### config.mk
export PLATFORM = ihp-sg13g2
export DESIGN_NAME = decimal_to_bcd_encoder
export DESIGN_NICKNAME = d
export VERILOG_FILES = /design/src/rtl/bcd_pkg.sv /design/src/rtl/bcd_digit_fifo.sv /design/src/rtl/decimal_to_bcd_encoder.sv
export SDC_FILE = /design/constraint.sdc
export NUM_CORES = 1
export LEC_CHECK = 0
export BUFFER_PORTS_ARGS = -buffer_cell sg13g2_buf_2
export CORE_UTILIZATION = 45
export CTS_BUF_LIST = sg13g2_buf_4 sg13g2_buf_8
export DETAILED_ROUTE_END_ITERATION = 10
export PLACE_DENSITY = 0.65
export SLEW_MARGIN = 10
export SYNTH_ARGS = -nofsm -noshare
export SYNTH_HDL_FRONTEND = slang
export SYNTH_SLANG_ARGS = --single-unit
### constraint.sdc
create_clock -name clk -period 1.7 [get_ports clk]
set_input_delay 0.255 -clock clk [delete_from_list [all_inputs] [get_ports clk]]
set_output_delay 0.255 -clock clk [all_outputs]
set_load 0.03 [all_outputs]
### src/rtl/bcd_pkg.sv
// Shared BCD types and helpers for the decimal key encoder and the BCD decoder.
package bcd_pkg;

    typedef logic [3:0] bcd_digit_t;

    typedef enum logic [1:0] {
        IDLE,
        SETTLE,
        HELD,
        FAULT
    } enc_state_t;

    localparam int NUM_KEYS = 10;

    function automatic bcd_digit_t onehot10_to_bcd(input logic [NUM_KEYS-1:0] v);
        bcd_digit_t d;
        d = '0;
        for (int i = 0; i < NUM_KEYS; i++) begin
            if (v[i]) d = bcd_digit_t'(i);
        end
        return d;
    endfunction

    // Exactly one bit set: nonzero and clearing the lowest set bit leaves nothing.
    function automatic logic is_onehot10(input logic [NUM_KEYS-1:0] v);
        return (v != '0) && ((v & (v - 10'd1)) == '0);
    endfunction

endpackage

### src/rtl/bcd_digit_fifo.sv
// Small power-of-two FIFO of BCD digits; head is read straight from storage.
module bcd_digit_fifo
    import bcd_pkg::*;
#(
    parameter int FIFO_DEPTH = 4
) (
    input  logic                            clk,
    input  logic                            rst_n,
    input  logic                            push,
    input  bcd_digit_t                      push_data,
    input  logic                            pop,
    output bcd_digit_t                      head,
    output logic                            full,
    output logic                            empty,
    output logic [$clog2(FIFO_DEPTH+1)-1:0] count
);

    localparam int AW = $clog2(FIFO_DEPTH);
    localparam int CW = $clog2(FIFO_DEPTH + 1);

    bcd_digit_t    mem [FIFO_DEPTH];
    logic [AW-1:0] wr_ptr;
    logic [AW-1:0] rd_ptr;
    logic          do_push;
    logic          do_pop;

    assign empty   = (count == '0);
    assign full    = (count == CW'(FIFO_DEPTH));
    assign do_pop  = pop && !empty;
    // A full FIFO still accepts a push when the head leaves on the same edge.
    assign do_push = push && (!full || do_pop);
    assign head    = mem[rd_ptr];

    always_ff @(posedge clk or negedge rst_n) begin
        if (!rst_n) begin
            wr_ptr <= '0;
            rd_ptr <= '0;
            count  <= '0;
            for (int i = 0; i < FIFO_DEPTH; i++) mem[i] <= '0;
        end else begin
            if (do_push) begin
                mem[wr_ptr] <= push_data;
                wr_ptr      <= wr_ptr + AW'(1);
            end
            if (do_pop) rd_ptr <= rd_ptr + AW'(1);
            case ({do_push, do_pop})
                2'b10:   count <= count + CW'(1);
                2'b01:   count <= count - CW'(1);
                default: count <= count;
            endcase
        end
    end

endmodule

### src/rtl/decimal_to_bcd_encoder.sv
// Ten asynchronous key lines -> synchronised, debounced, validated BCD digits
// delivered through a valid/ready FIFO. One digit per press, no auto-repeat.
module decimal_to_bcd_encoder
    import bcd_pkg::*;
#(
    parameter int DEBOUNCE_CYCLES = 4,
    parameter int FIFO_DEPTH      = 4
) (
    input  logic                            clk,
    input  logic                            rst_n,
    input  logic [9:0]                      dec_in,
    output logic [3:0]                      bcd_out,
    output logic                            bcd_valid,
    input  logic                            bcd_ready,
    output logic                            key_error,
    output logic                            overflow,
    output logic [$clog2(FIFO_DEPTH+1)-1:0] fifo_count
);

    localparam int               CNT_W    = $clog2(DEBOUNCE_CYCLES + 1);
    localparam logic [CNT_W-1:0] CNT_LAST = CNT_W'(DEBOUNCE_CYCLES - 1);

    logic [9:0]       sync_meta;
    logic [9:0]       sync_vec;
    enc_state_t       state;
    logic [9:0]       snapshot;
    logic [CNT_W-1:0] cnt;
    logic             push;
    bcd_digit_t       push_digit;
    bcd_digit_t       head;
    logic             fifo_full;
    logic             fifo_empty;
    logic             pop;

    always_ff @(posedge clk or negedge rst_n) begin
        if (!rst_n) begin
            sync_meta <= '0;
            sync_vec  <= '0;
        end else begin
            sync_meta <= dec_in;
            sync_vec  <= sync_meta;
        end
    end

    // cnt counts matching samples in SETTLE and consecutive zero samples in HELD/FAULT.
    always_ff @(posedge clk or negedge rst_n) begin
        if (!rst_n) begin
            state      <= IDLE;
            snapshot   <= '0;
            cnt        <= '0;
            push       <= 1'b0;
            push_digit <= '0;
            key_error  <= 1'b0;
        end else begin
            push      <= 1'b0;
            key_error <= 1'b0;
            case (state)
                IDLE: begin
                    if (sync_vec != '0) begin
                        state    <= SETTLE;
                        snapshot <= sync_vec;
                        cnt      <= CNT_W'(1);
                    end
                end
                SETTLE: begin
                    if (sync_vec == '0) begin
                        state <= IDLE;
                        cnt   <= '0;
                    end else if (sync_vec != snapshot) begin
                        snapshot <= sync_vec;
                        cnt      <= CNT_W'(1);
                    end else if (cnt >= CNT_LAST) begin
                        cnt <= '0;
                        if (is_onehot10(snapshot)) begin
                            push       <= 1'b1;
                            push_digit <= onehot10_to_bcd(snapshot);
                            state      <= HELD;
                        end else begin
                            key_error <= 1'b1;
                            state     <= FAULT;
                        end
                    end else begin
                        cnt <= cnt + CNT_W'(1);
                    end
                end
                HELD, FAULT: begin
                    if (sync_vec != '0) begin
                        cnt <= '0;
                    end else if (cnt >= CNT_LAST) begin
                        state <= IDLE;
                        cnt   <= '0;
                    end else begin
                        cnt <= cnt + CNT_W'(1);
                    end
                end
                default: state <= IDLE;
            endcase
        end
    end

    assign pop       = bcd_ready && !fifo_empty;
    assign bcd_valid = !fifo_empty;
    assign bcd_out   = head;

    always_ff @(posedge clk or negedge rst_n) begin
        if (!rst_n) overflow <= 1'b0;
        else        overflow <= push && fifo_full && !pop;
    end

    bcd_digit_fifo #(
        .FIFO_DEPTH(FIFO_DEPTH)
    ) u_fifo (
        .clk       (clk),
        .rst_n     (rst_n),
        .push      (push),
        .push_data (push_digit),
        .pop       (pop),
        .head      (head),
        .full      (fifo_full),
        .empty     (fifo_empty),
        .count     (fifo_count)
    );

endmodule

== Yosys cells after proc, flatten, opt, wreduce, memory -nomap -nowiden ==
Index checks and enable logic that the tools add are counted.

* Flip-flop bits (word level): 65
* Bits of input ports: 13
* Output and inout port bits: 10
* Word-level logic and storage cells: 112

* $add $sub $neg: 6
* Magnitude comparators: 4
* Equality and inequality tests: 14
* Multiplexer cells: 44
* Bitwise gates (word level): 5
* Reduce and logical (&&, ||, !) cells: 23

{| class="wikitable"
|+ Operator list
! operator !! count
|-
| 4-bit two-way mux || 11
|-
| 10-bit two-way mux || 3
|-
| 10-bit zero test || 2
|-
| 10-bit one-hot mux with 2 select lines || 1
|-
| 10-bit nonzero test || 2
|-
| 16-bit bitwise mux || 1
|-
| 3-bit two-way mux || 5
|-
| 1-bit two-way mux || 12
|-
| 2-bit two-way mux || 6
|-
| 10-bit AND || 1
|-
| 10-bit != test || 1
|-
| 2-bit != test (second input constant) || 5
|-
| 5-bit AND reduction || 2
|-
| 10-bit by 1-bit subtractor with 10-bit output (second input constant) || 1
|-
| 3-bit one-hot mux with 3 select lines || 1
|-
| 4-bit binary-select mux with 2-bit select || 1
|-
| 4-bit demux with 2-bit select || 1
|-
| 1-bit logical AND || 7
|-
| 3-bit by 1-bit adder with 3-bit output (second input constant) || 2
|-
| 2-bit equality test (second input constant) || 3
|-
| 3-bit greater-or-equal comparator (second input constant) || 2
|-
| 3-bit != test (second input constant) || 2
|-
| 2-bit NOT with 3-bit output || 2
|-
| 2-bit one-hot mux with 3 select lines || 1
|-
| 15 further kinds || 21
|}

== Depth between registers and ports, before layout ==
Gate-level depths: netlist of the first run.

* Depth after elaboration: 9
* Mapped depth: 7
* Gate-level depth less buffers: 6

== Cells and area by module ==
A second synthesis of the first run with hierarchy kept.

* Cell total of the unflattened synthesis: 227
* Area, all modules: 5,192.7 um^2

{| class="wikitable"
|+ Modules (own cells, without submodules)
! module !! instances !! cells each !! area an instance (um^2) !! seq. area each (um^2)
|-
| decimal_to_bcd_encoder || 1 || 139 || 3,095.3 || 2,008.5
|-
| bcd_digit_fifo || 1 || 88 || 2,097.4 || 1,126.7
|}

== Least setup slack after synthesis of the first run ==
OpenSTA, ideal clock, no wires.

* Kind: flip-flop to flip-flop
* From: register u_fifo.count[1]
* To: register u_fifo.mem[10] in the netlist's numbering
* Setup time: 122 ps
* Arrival: 1,162 ps
* Data required time: 1,578 ps
* Slack: 416 ps
* Stages on the path, launching flop included: 8
* Path buffers: 1
* Clock period less this slack: 1,284 ps
* Cells stage by stage: dfrbpq_1 -> buf_2 -> nor2_1 -> nand3b_1 -> and2_1 -> and2_1 -> nor2b_1 -> mux2_1

* Word-level cells in the longest chain between the ends: 6
* Elaborated cells on any way between the ends: 8
* Those cells by class: eq/ne: 1; reduce/logical: 7

{| class="wikitable"
|+ RTL lines
! item !! RTL line !! RTL
|-
| start: declaration || bcd_digit_fifo.sv:15 || <nowiki>output logic [$clog2(FIFO_DEPTH+1)-1:0] count</nowiki>
|-
| start signal: assignment || bcd_digit_fifo.sv:47 || <nowiki>2'b10: count <= count + CW'(1);</nowiki>
|-
| start signal: assignment || bcd_digit_fifo.sv:48 || <nowiki>2'b01: count <= count - CW'(1);</nowiki>
|-
| start signal: assignment || bcd_digit_fifo.sv:49 || <nowiki>default: count <= count;</nowiki>
|-
| 3-bit zero test || bcd_digit_fifo.sv:27 || <nowiki>assign empty = (count == '0);</nowiki>
|-
| 1-bit zero test || bcd_digit_fifo.sv:29, decimal_to_bcd_encoder.sv:101 ||
|-
| 1-bit logical AND || decimal_to_bcd_encoder.sv:101 || <nowiki>assign pop = bcd_ready && !fifo_empty;</nowiki>
|-
| 1-bit logical AND || bcd_digit_fifo.sv:29 || <nowiki>assign do_pop = pop && !empty;</nowiki>
|-
| 1-bit logical OR * || bcd_digit_fifo.sv:31 || <nowiki>assign do_push = push && (!full || do_pop);</nowiki>
|-
| 1-bit logical AND * || bcd_digit_fifo.sv:31 ||
|-
| end signal: indexed assignment || bcd_digit_fifo.sv:42 || <nowiki>mem[wr_ptr] <= push_data;</nowiki>
|-
| end: declaration || bcd_digit_fifo.sv:21 || <nowiki>bcd_digit_t mem [FIFO_DEPTH];</nowiki>
|}

Every way passes the cells marked *; elsewhere a longest branch is shown, timed or not.
A chain may end at the register's enable or synchronous reset.

== Worst setup path in the final report of the first run ==
* From: register snapshot[6]
* To: register snapshot[8]

* Word-level cells in the longest chain between the ends: 3

{| class="wikitable"
|+ RTL lines
! item !! RTL line !! RTL
|-
| start: declaration || decimal_to_bcd_encoder.sv:26 || <nowiki>logic [9:0] snapshot;</nowiki>
|-
| start signal: assignment || decimal_to_bcd_encoder.sv:61 || <nowiki>snapshot <= sync_vec;</nowiki>
|-
| start signal: assignment || decimal_to_bcd_encoder.sv:70 || <nowiki>snapshot <= sync_vec;</nowiki>
|-
| 10-bit != test || decimal_to_bcd_encoder.sv:69 || <nowiki>end else if (sync_vec != snapshot) begin</nowiki>
|-
| 2-bit != test (no source line) || - ||
|-
| 4-bit AND reduction (no source line) || - ||
|}

Every way passes these cells.

==> metrics.md, run 1 <==
| Metric | Value |
|---|---|
| Root cell of the clock tree | `buf_4` |
| Fraction of final layout cells with drive strength greater than 1 | `17.27%` |
| Pin count of the biggest net entering global routing | `17` |
| Worst Min Path Start | `bcd_ready` |
| Detail-routed net length per standard cell | `24.13 um` |
| Antenna violations before repair | `0` |
| Synthesized flop and latch total | `64` |
| Setup slack of the most critical reg-to-reg path | `260 ps` |
| Startpoint type of the worst setup path | `flip-flop` |
| Clock period minus worst slack | `1441 ps` |
| Hold Fails Final Rpt | `0` |
| Effective utilization at floorplan | `46.95%` |
| Worst reg2reg path endpoint | `snapshot[8]` |
| Skew-Pair Late Insertion Delay | `320 ps` |
| Nets@finish | `293` |
| Count of clock tree sinks | `64` |
| Final wirelength | `6.709 mm` |
| Area growth from synthesis to layout | `16.35%` |
| Clock Skew | `1.872 ps` |
| Global-route usage over all layers | `5.132%` |
| Mapped Avg Cell Area | `23.10 um2` |
| # port buffers | `22` |
| Power per cell area | `587.5 nW/um2` |
| Slew of the pin with the lowest slew margin | `270.4 ps` |
| Die area | `19820 um2` |
| Netlist cell types | `29` |
| Maximum Capacitance Violations | `0` |
| Net count after synthesis | `231` |
| Failing checks | `fanout limit` |
| Fill cells | `560` |
| Number of global-route vias before repair | `1787` |
| Final setup viols | `0` |
| Area of combinational cells with multiple inputs | `1809 um2` |
| Vert. Die Dim | `140.8 um` |
| TritonCTS clock tree | `built` |
| Detailed Place HPWL | `4.746 mm` |
| Length in cells of the worst reg-to-reg path | `6` |
| Seq. cell area | `3135 um2` |
| Data required, critical path | `1910 ps` |
| Number of antenna diodes | `0` |
| Chip Width | `140.8 um` |
| WHS Endpoint | `overflow` |
| Aggregate global routing overflow | `0` |
| Sum of negative setup slack | `0 ps` |
| Pwr Total | `3.443 mW` |
| DRC violation total after the first TritonRoute iteration | `53` |
| CP Class | `flip-flop to flip-flop` |
| Post CTS Setup Buffer Count | `0` |
| Pins over their fanout limit | `1` |
| Class of the tightest hold or removal check | `input pin to flip-flop` |
| I/O pins | `23` |
| Total vias in the final route | `1685` |
| First-pass GRT wire length | `10.88 mm` |
| RSZ-0062 raised after global routing | `no` |
| Routed vias/inst | `6.061` |
| Maximum level of the CTS H-tree | `4` |
| Number of cells traversed by the worst hold path | `2` |
| Post-route DRC violation count | `0` |
| Achievable Freq | `0.6942 GHz` |
| Cells after Synth | `218` |
| Crit Path Max Fanout | `7` |
| Share of the clock period used by the worst path | `84.74%` |
| Fin. max-slew vios | `0` |
| Sequential fraction of the synthesis area | `62.25%` |
| WP data arrival | `1650 ps` |
| Result of the run | `complete, but fails checks` |
| Worst vdd rail ir drop | `0.004177 V` |
| Post-synth design cell area | `5037 um2` |
| Core box area | `10730 um2` |
| Leak pwr | `344.7 nW` |
| Std-Cell Rows | `27` |
| GP Congestion | `0.4554` |
| Clock transition at the registers of the reported paths | `30 ps` |
| Taps Inserted | `0` |
| Length of the first detailed-routing pass in iterations | `4` |
| Number of warning messages in the yosys log | `1` |
| Hold bufs inserted after CTS | `0` |
| Kind of capture point of the worst setup path | `flip-flop` |
| Number of routed nets with antenna violations | `0` |
| R2R Path Start | `snapshot[6]` |
| Headroom to the max-slew limit | `89.21%` |
| Buffers from clock root to sink, at most | `2` |
| Post-CTS Resized | `0` |
| Total CTS buffers | `17` |
==> worst max-delay path: stages (launching register included) <==
cell and delay [ps]:
dfrbpq_1 250, xor2_1 120, nor4_2 180, and4_2 250, nand2b_1 200, buf_2 160
mux2_1 160
==> cell usage in the layout, fill, tap and decap left out, drive strengths merged, types with 6 or more instances in the layout <==
master,count
dfrbpq,64
nor2,14
dlygate4sd3,10
mux2,30
nand2b,8
a21oi,8
inv,6
xor2,12
nand2,11
buf,56
o21ai,12
==> cell usage after synthesis <==
cell	number	area, um2
dfrbpq_1	64	3135
mux2_1	29	526.2
nor2_1	13	94.35
o21ai_1	12	108.9
xor2_1	12	174.2
nand2_1	11	79.83
a21oi_1	8	72.58
nand2b_1	8	72.58
inv_1	6	32.66
a22oi_1	5	54.24
nand3_1	5	45.36
and2_1	4	36.29
mux4_1	4	152.4
nand3b_1	4	50.80
nor2b_1	4	36.29
nor3_1	4	36.29
buf_1	3	21.77
nor4_2	3	65.32
or2_1	3	27.22
xnor2_1	3	43.55
buf_4	2	29.03
nand4_1	2	21.77
nor4_1	2	21.77
or4_1	2	29.03
a21o_1	1	12.70
and4_2	1	16.33
buf_2	1	9.072
mux2_2	1	19.96
nor2_2	1	10.89
==> kinds of logic (layout without fill, tap and decap cells) <==
kind of cell	after synthesis	in the layout	synth area share, %
AO/OA/AOI/OAI	26	26	4.932
AND/OR/NAND/NOR	67	67	12.79
multiplexers	34	34	13.87
buffers and inverters	12	72	1.837
XOR/XNOR	15	15	4.323
flip-flops	64	64	62.25
==> flip-flops by register name, summed over array words and instances, names as in the netlist <==
register	flops
cnt	2
key_error	1
overflow	1
push	1
push_digit	4
snapshot	10
state	2
sync_meta	10
sync_vec	10
u_fifo.count	3
u_fifo.mem	16
u_fifo.rd_ptr	2
u_fifo.wr_ptr	2
==> layout make-up <==
| cell class | instances | share of cell area [%] |
|---|---|---|
| sequential | 64 | 53.50 |
| multi-input combinational | 142 | 30.87 |
| timing repair buffer | 49 | 8.390 |
| clock buffer | 17 | 6.687 |
| inverter | 6 | 0.5573 |
==> layer usage <==
layer | up-vias | global-route usage (%) | wire (um)
Metal1 | 949 | - | -
Metal2 | 721 | 12.80 | 3718
Metal3 | 15 | 8.172 | 2880
Metal4 | 0 | 0.09396 | 110
Metal5 | - | 0 | 0
==> metrics by stage <==
stage | util [%] | cells | area (um2) | hold slack, ps | setup slack (ps)
6_report | 54.63 | 278 | 5861 | 100.5 | 259.4
5_1_grt | 54.63 | 278 | 5861 | 67.14 | 135.8
4_1_cts | 53.10 | 268 | 5697 | 1.049 | 236.7
3_5_place_dp | 49.45 | 251 | 5305 | 184.2 | 253.3
3_3_place_gp | 49.45 | 251 | 5305 | 184.0 | 300.6
2_1_floorplan | - | 218 | 5037 | 183.6 | 416.1
==> power breakdown <==
group	switching, mW	total (mW)	internal (mW)
logic	0.0541	0.209	0.155
clock network	0.387	1.09	0.706
registers	0.0646	2.14	2.08
==> worst max path at each step <==
stage / from / endpoint / slack [ps] / depth (start not counted)
2_1_floorplan: u_fifo.count[1] / u_fifo.mem[10] / 420 / 7
3_3_place_gp: snapshot[6] / snapshot[7] / 300 / 6
3_5_place_dp: snapshot[6] / snapshot[8] / 250 / 6
4_1_cts: snapshot[6] / snapshot[8] / 240 / 6
5_1_grt: snapshot[6] / snapshot[4] / 140 / 6
6_report: snapshot[6] / snapshot[8] / 260 / 6
Power figures use the tool's default switching activity.
==> run 2, diff against run 1 <==
PLACE_DENSITY = 0.68   (was 0.65)
clock period = 1.25 ns   (was 1.7 ns; I/O delays follow)
==> run 2 against run 1 <==
The run ends with fanout limit, setup timing unresolved; clock-buffer cell count unchanged; utilization is 2.3 points higher; cell count up 9.4%; highest routed layer unchanged; sequential cell count unchanged; sequential share of layout area is 2.0 points lower; die area unchanged; first-iteration DRC count rose by 81%; critical endpoint is now push_digit[3]; clock skew rose by 8.7 ps; worst hold slack worse by 16 ps.
==> metrics.md, run 2 (synthesis results as in run 1) <==
| Metric | Value |
|---|---|
| Headroom to the max-slew limit | `89.73%` |
| Skew-Pair Late Insertion Delay | `330 ps` |
| Dpl cell area | `5494 um2` |
| Failing checks | `fanout limit, setup timing` |
| Routed vias/inst | `5.914` |
| Startpoint type of the worst setup path | `flip-flop` |
| Clock period minus worst slack | `1252 ps` |
| Sw frac | `14.50%` |
| GP Congestion | `0.4655` |
| I/O pins | `23` |
| Nets@finish | `319` |
| Leak pwr | `328.3 nW` |
| Post-route design area | `6105 um2` |
| Number of global-route vias before repair | `1955` |
| Global-route usage over all layers | `5.286%` |
| TritonCTS clock tree | `built` |
| Antenna violations before repair | `0` |
| Fin. max-slew vios | `0` |
| Clock power frac | `31.5%` |
| Register containing the most flip-flops in the final layout | `u_fifo.mem` |
| Pin count of the biggest net entering global routing | `17` |
| Pins over their fanout limit | `1` |
| Core box area | `10730 um2` |
| Number of routed nets with antenna violations | `0` |
| DRC violation total after the first TritonRoute iteration | `96` |
| Taps Inserted | `0` |
| Most frequent cells in the layout | `dfrbpq_1 (60), buf_1 (33), buf_2 (31)` |
| Max FFs per register | `16` |
| Effective utilization at floorplan | `46.95%` |
| Length in cells of the worst reg-to-reg path | `6` |
| R2R Path Start | `snapshot[8]` |
| CP Class | `flip-flop to flip-flop` |
| Share of the clock period used by the worst path | `100.1%` |
| Worst Min Path Start | `bcd_ready` |
| Detailed Place HPWL | `5.090 mm` |
| Total CTS buffers | `17` |
| Achievable Freq | `0.7989 GHz` |
| Detail-routed net length per standard cell | `22.93 um` |
| Chip Width | `140.8 um` |
| Worst vdd rail ir drop | `0.008741 V` |
| Fin Hold WS | `84.45 ps` |
| Pwr Total | `4.688 mW` |
| Fraction of final layout cells with drive strength greater than 1 | `20.72%` |
| RSZ-0062 raised after global routing | `yes` |
| Power share of the sequential group | `62.0%` |
| Kind of capture point of the worst setup path | `flip-flop` |
| WP data arrival | `1460 ps` |
| Post-route DRC violation count | `0` |
| Root cell of the clock tree | `buf_4` |
| Fill cells | `558` |
| Die area | `19820 um2` |
| Number of cells traversed by the worst hold path | `3` |
| Buffers from clock root to sink, at most | `2` |
| Final setup viols | `1` |
| CP startpoint | `snapshot[8]` |
| Data required, critical path | `1460 ps` |
| Slew of the pin with the lowest slew margin | `257.6 ps` |
| Class of the tightest hold or removal check | `input pin to flip-flop` |
| Net switching power | `0.6798 mW` |
| Maximum level of the CTS H-tree | `4` |
| Length of the first detailed-routing pass in iterations | `4` |
| # placed instances | `273` |
| Crit Path Max Fanout | `5` |
| Clock Skew | `10.59 ps` |
| Number of antenna diodes | `0` |
| Internal Pwr Total | `4.008 mW` |
| Maximum Capacitance Violations | `0` |
| Clock transition at the registers of the reported paths | `30 ps` |
| Worst setup slack after layout | `-1.683 ps` |
| Hold Fails Final Rpt | `0` |
| Power per cell area | `767.8 nW/um2` |
| Aggregate global routing overflow | `0` |
| First-pass GRT wire length | `11.62 mm` |
| Area growth from synthesis to layout | `21.22%` |
| Combinational share of power | `6.5%` |
| Total vias in the final route | `1798` |
| Final wirelength | `6.972 mm` |
| # port buffers | `22` |
| Commonest non-fill, non-tap cell in the layout | `dfrbpq_1` |
| Result of the run | `complete, but fails checks` |
| Count of clock tree sinks | `64` |
| Non-filler instance count after layout | `304` |
| Std-Cell Rows | `27` |
| Vert. Die Dim | `140.8 um` |
run 2: worst paths after layout:
path	slack [ps]	endpoint
min	80	u_fifo.rd_ptr[0]
max in group asynchronous	770	cnt[0]
max	-2	push_digit[3]
min in group asynchronous	100	u_fifo.mem[14]
min reg2reg	190	sync_vec[2]
max reg2reg	-2	push_digit[3]
run 2: area by class of cell:
| type | count | area, um2 | area share (%) |
|---|---|---|---|
| sequential | 64 | 3143 | 51.47 |
| multi-input combinational | 142 | 1831 | 29.99 |
| timing repair buffer | 75 | 707.6 | 11.59 |
| inverter | 6 | 32.66 | 0.5349 |
| clock buffer | 17 | 391.9 | 6.419 |
run 2: routing by layer:
metal / track usage (%) / vias up / routed length (um) / share of wire, %
Metal3: 8.172 / 17 / 2918 / 42
Metal2: 13.60 / 781 / 3959 / 57
Metal4: 0 / 0 / 95 / 1.4
Metal5: 0 / - / 0 / 0
Metal1: - / 1000 / - / -
run 2: power by group through the flow:
stage	Combinational (mW)	Clock, mW	Sequential, mW
2_1_floorplan	0.235	0	2.89
6_report	0.306	1.48	2.90
4_1_cts	0.306	1.51	2.91
3_5_place_dp	0.288	0	2.92
5_1_grt	0.328	1.58	2.91
3_3_place_gp	0.284	0	2.92
run 2: metrics by stage:
step	setup slack, ps	utilization [%]	TNS, ps
2_1_floorplan	17.93	-	0
3_3_place_gp	-28.06	51.21	-110.0
3_5_place_dp	-36.14	51.21	-160.4
4_1_cts	-15.80	56.65	-49.97
5_1_grt	-85.66	56.91	-376.1
6_report	-1.683	56.91	-1.683
run 2: critical path, cell delays in order, from the launching register on:
cell      delay (ps)
dfrbpq_1         180
xor2_1           110
nor4_2           180
and4_2           230
nand3_1           90
or2_2            200
mux2_1           150
run 2: timing repair:
action | CTS | global route
pin swaps | 5 | 4
hold buffers | 10 | 0
endpoints found under the hold margin | 10 | 0
resized for setup | 4 | 4
endpoints found under the setup margin | 13 | 15
setup buffers | 3 | 2
==> run 3, diff against run 2 <==
REMOVE_ABC_BUFFERS = 1   (was unset)
==> run 3 against run 2 <==
The run ends with fanout limit unresolved; highest routed layer unchanged; sequential power barely moved; non-clock buffer count rose by 5; critical path depth did not move.
==> metrics.md, run 3 (synthesis results as in run 1) <==
| Metric | Value |
|---|---|
| Effective utilization at floorplan | `46.95%` |
| Commonest non-fill, non-tap cell in the layout | `dfrbpq_1` |
| Sw frac | `14.64%` |
| # placed instances | `275` |
| R2R Path Start | `snapshot[4]` |
| Root cell of the clock tree | `buf_4` |
| TritonCTS clock tree | `built` |
| Length of the first detailed-routing pass in iterations | `4` |
| Critical path cell sequence | `xor2_1 -> nor4_2 -> and4_2 -> nand3_1 -> or2_2 -> mux2_1` |
| Combinational share of power | `6.6%` |
| Area growth from synthesis to layout | `22.41%` |
| Worst reg2reg path endpoint | `push_digit[0]` |
| Detail-routed net length per standard cell | `22.41 um` |
| Maximum level of the CTS H-tree | `4` |
| Length in cells of the worst reg-to-reg path | `6` |
| Std-Cell Rows | `27` |
| Die area | `19820 um2` |
| Data required, critical path | `1460 ps` |
| Power per cell area | `762.9 nW/um2` |
| First-pass GRT wire length | `11.84 mm` |
| Class of the tightest hold or removal check | `input pin to async pin` |
| Fin. max-slew vios | `0` |
| Post-route DRC violation count | `0` |
| Skew-Pair Late Insertion Delay | `330 ps` |
| Number of antenna diodes | `0` |
| Slew of the pin with the lowest slew margin | `241.1 ps` |
| Vert. Die Dim | `140.8 um` |
| WP data arrival | `1450 ps` |
| Count of clock tree sinks | `64` |
| Internal Pwr Total | `4.015 mW` |
| RSZ-0062 raised after global routing | `yes` |
| CP Class | `flip-flop to flip-flop` |
| Number of routed nets with antenna violations | `0` |
| Most frequent cells in the layout | `dfrbpq_1 (57), buf_1 (42), mux2_1 (29)` |
| Result of the run | `complete, but fails checks` |
| Non-filler instance count after layout | `309` |
| Setup slack of the most critical reg-to-reg path | `10 ps` |
| Maximum Capacitance Violations | `0` |
| Core box area | `10730 um2` |
| Pin count of the biggest net entering global routing | `17` |
| Kind of capture point of the worst setup path | `flip-flop` |
| # port buffers | `22` |
| Taps Inserted | `0` |
| Power share of the sequential group | `61.9%` |
| Antenna violations before repair | `0` |
| Total CTS buffers | `17` |
| Net switching power | `0.6885 mW` |
| Dpl cell area | `5512 um2` |
| Cell type of the slowest stage on the worst timing path | `and4_2` |
| Fill cells | `543` |
| Final setup viols | `0` |
| Worst vdd rail ir drop | `0.006464 V` |
| Post-route design area | `6165 um2` |
| Leak pwr | `327.0 nW` |
| Pins over their fanout limit | `1` |
| Nets@finish | `324` |
| Global-route usage over all layers | `5.480%` |
| Crit Path Max Fanout | `5` |
| Achievable Freq | `0.8068 GHz` |
| Share of the clock period used by the worst path | `99.16%` |
| Register containing the most flip-flops in the final layout | `u_fifo.mem` |
| Clock power frac | `31.5%` |
| Detailed Place HPWL | `4.923 mm` |
| GP Congestion | `0.4697` |
| Chip Width | `140.8 um` |
| Final wirelength | `6.924 mm` |
| Startpoint type of the worst setup path | `flip-flop` |
| Buffers from clock root to sink, at most | `2` |
| DRC violation total after the first TritonRoute iteration | `70` |
| Aggregate global routing overflow | `0` |
| Clock Skew | `2.470 ps` |
| Max incr delay on CP | `220 ps` |
| Clock period minus worst slack | `1240 ps` |
| I/O pins | `23` |
| Failing checks | `fanout limit` |
| Total vias in the final route | `1777` |
| Post-route core utilization | `57.47%` |
| Routed vias/inst | `5.751` |
| Fraction of final layout cells with drive strength greater than 1 | `20.39%` |
| Max FFs per register | `16` |
| Clock transition at the registers of the reported paths | `30 ps` |
| Headroom to the max-slew limit | `90.38%` |
| Number of global-route vias before repair | `1965` |
| Hold Fails Final Rpt | `0` |
## run 3: cell type report
class	instances	area [um2]	share of cell area, %
Timing Repair Buffer	80	751.2	12.18
Multi-Input combinational cell	142	1842	29.87
Sequential cell	64	3148	51.06
Clock buffer	17	391.9	6.357
Inverter	6	32.66	0.5297
## run 3: worst max-delay path by stage
stage | to | slack [ps] | cells after the start | from
floorplan | snapshot[6] | -20 | 5 | snapshot[6]
global placement | push_digit[1] | 0.4 | 6 | snapshot[3]
detailed placement | push_digit[0] | -20 | 6 | snapshot[3]
CTS | push_digit[0] | -2 | 6 | snapshot[2]
global route | push_digit[0] | -60 | 6 | snapshot[4]
finish | push_digit[0] | 10 | 6 | snapshot[4]
## run 3: metrics by stage
stage	setup WS, ps	power, mW	hold slack, ps	TNS [ps]
finish	10.49	4.704	99.48	0
global route	-62.89	4.856	89.92	-261.7
CTS	-2.076	4.728	97.10	-2.076
detailed placement	-20.65	3.216	184.2	-48.42
global placement	0.4161	3.210	184.2	0
floorplan	-18.87	3.114	183.6	-27.20
## run 3: timing repair
item | in CTS | in global routing
pin swaps | 5 | 5
endpoints found under the hold margin | 10 | 0
endpoints found under the setup margin | 8 | 15
gates resized for setup | 6 | 7
gates cloned | 0 | 0
hold buffers | 10 | 0
setup buffers | 10 | 1
## run 3: power groups by stage
| stage | combinational, mW | sequential, mW | clock (mW) |
|---|---|---|---|
| after floorplan | 0.200 | 2.91 | 0 |
| after global placement | 0.286 | 2.92 | 0 |
| after detailed placement | 0.287 | 2.93 | 0 |
| after CTS | 0.309 | 2.91 | 1.51 |
| after global routing | 0.332 | 2.93 | 1.60 |
| final | 0.310 | 2.91 | 1.48 |
## run 3: metal layers
layer   routed length (um)  track usage [%]
Metal2                3936            13.95
Metal3                2953            8.585
Metal4                  34                0
Metal5                   0                0
## run 3: worst max-delay path, delay by kind of cell, from the launching register on
family	cells	cell delay, ps
muxes	1	150
DFF	1	200
and+or+nand+nor	4	670
xor gates and xnor gates	1	110
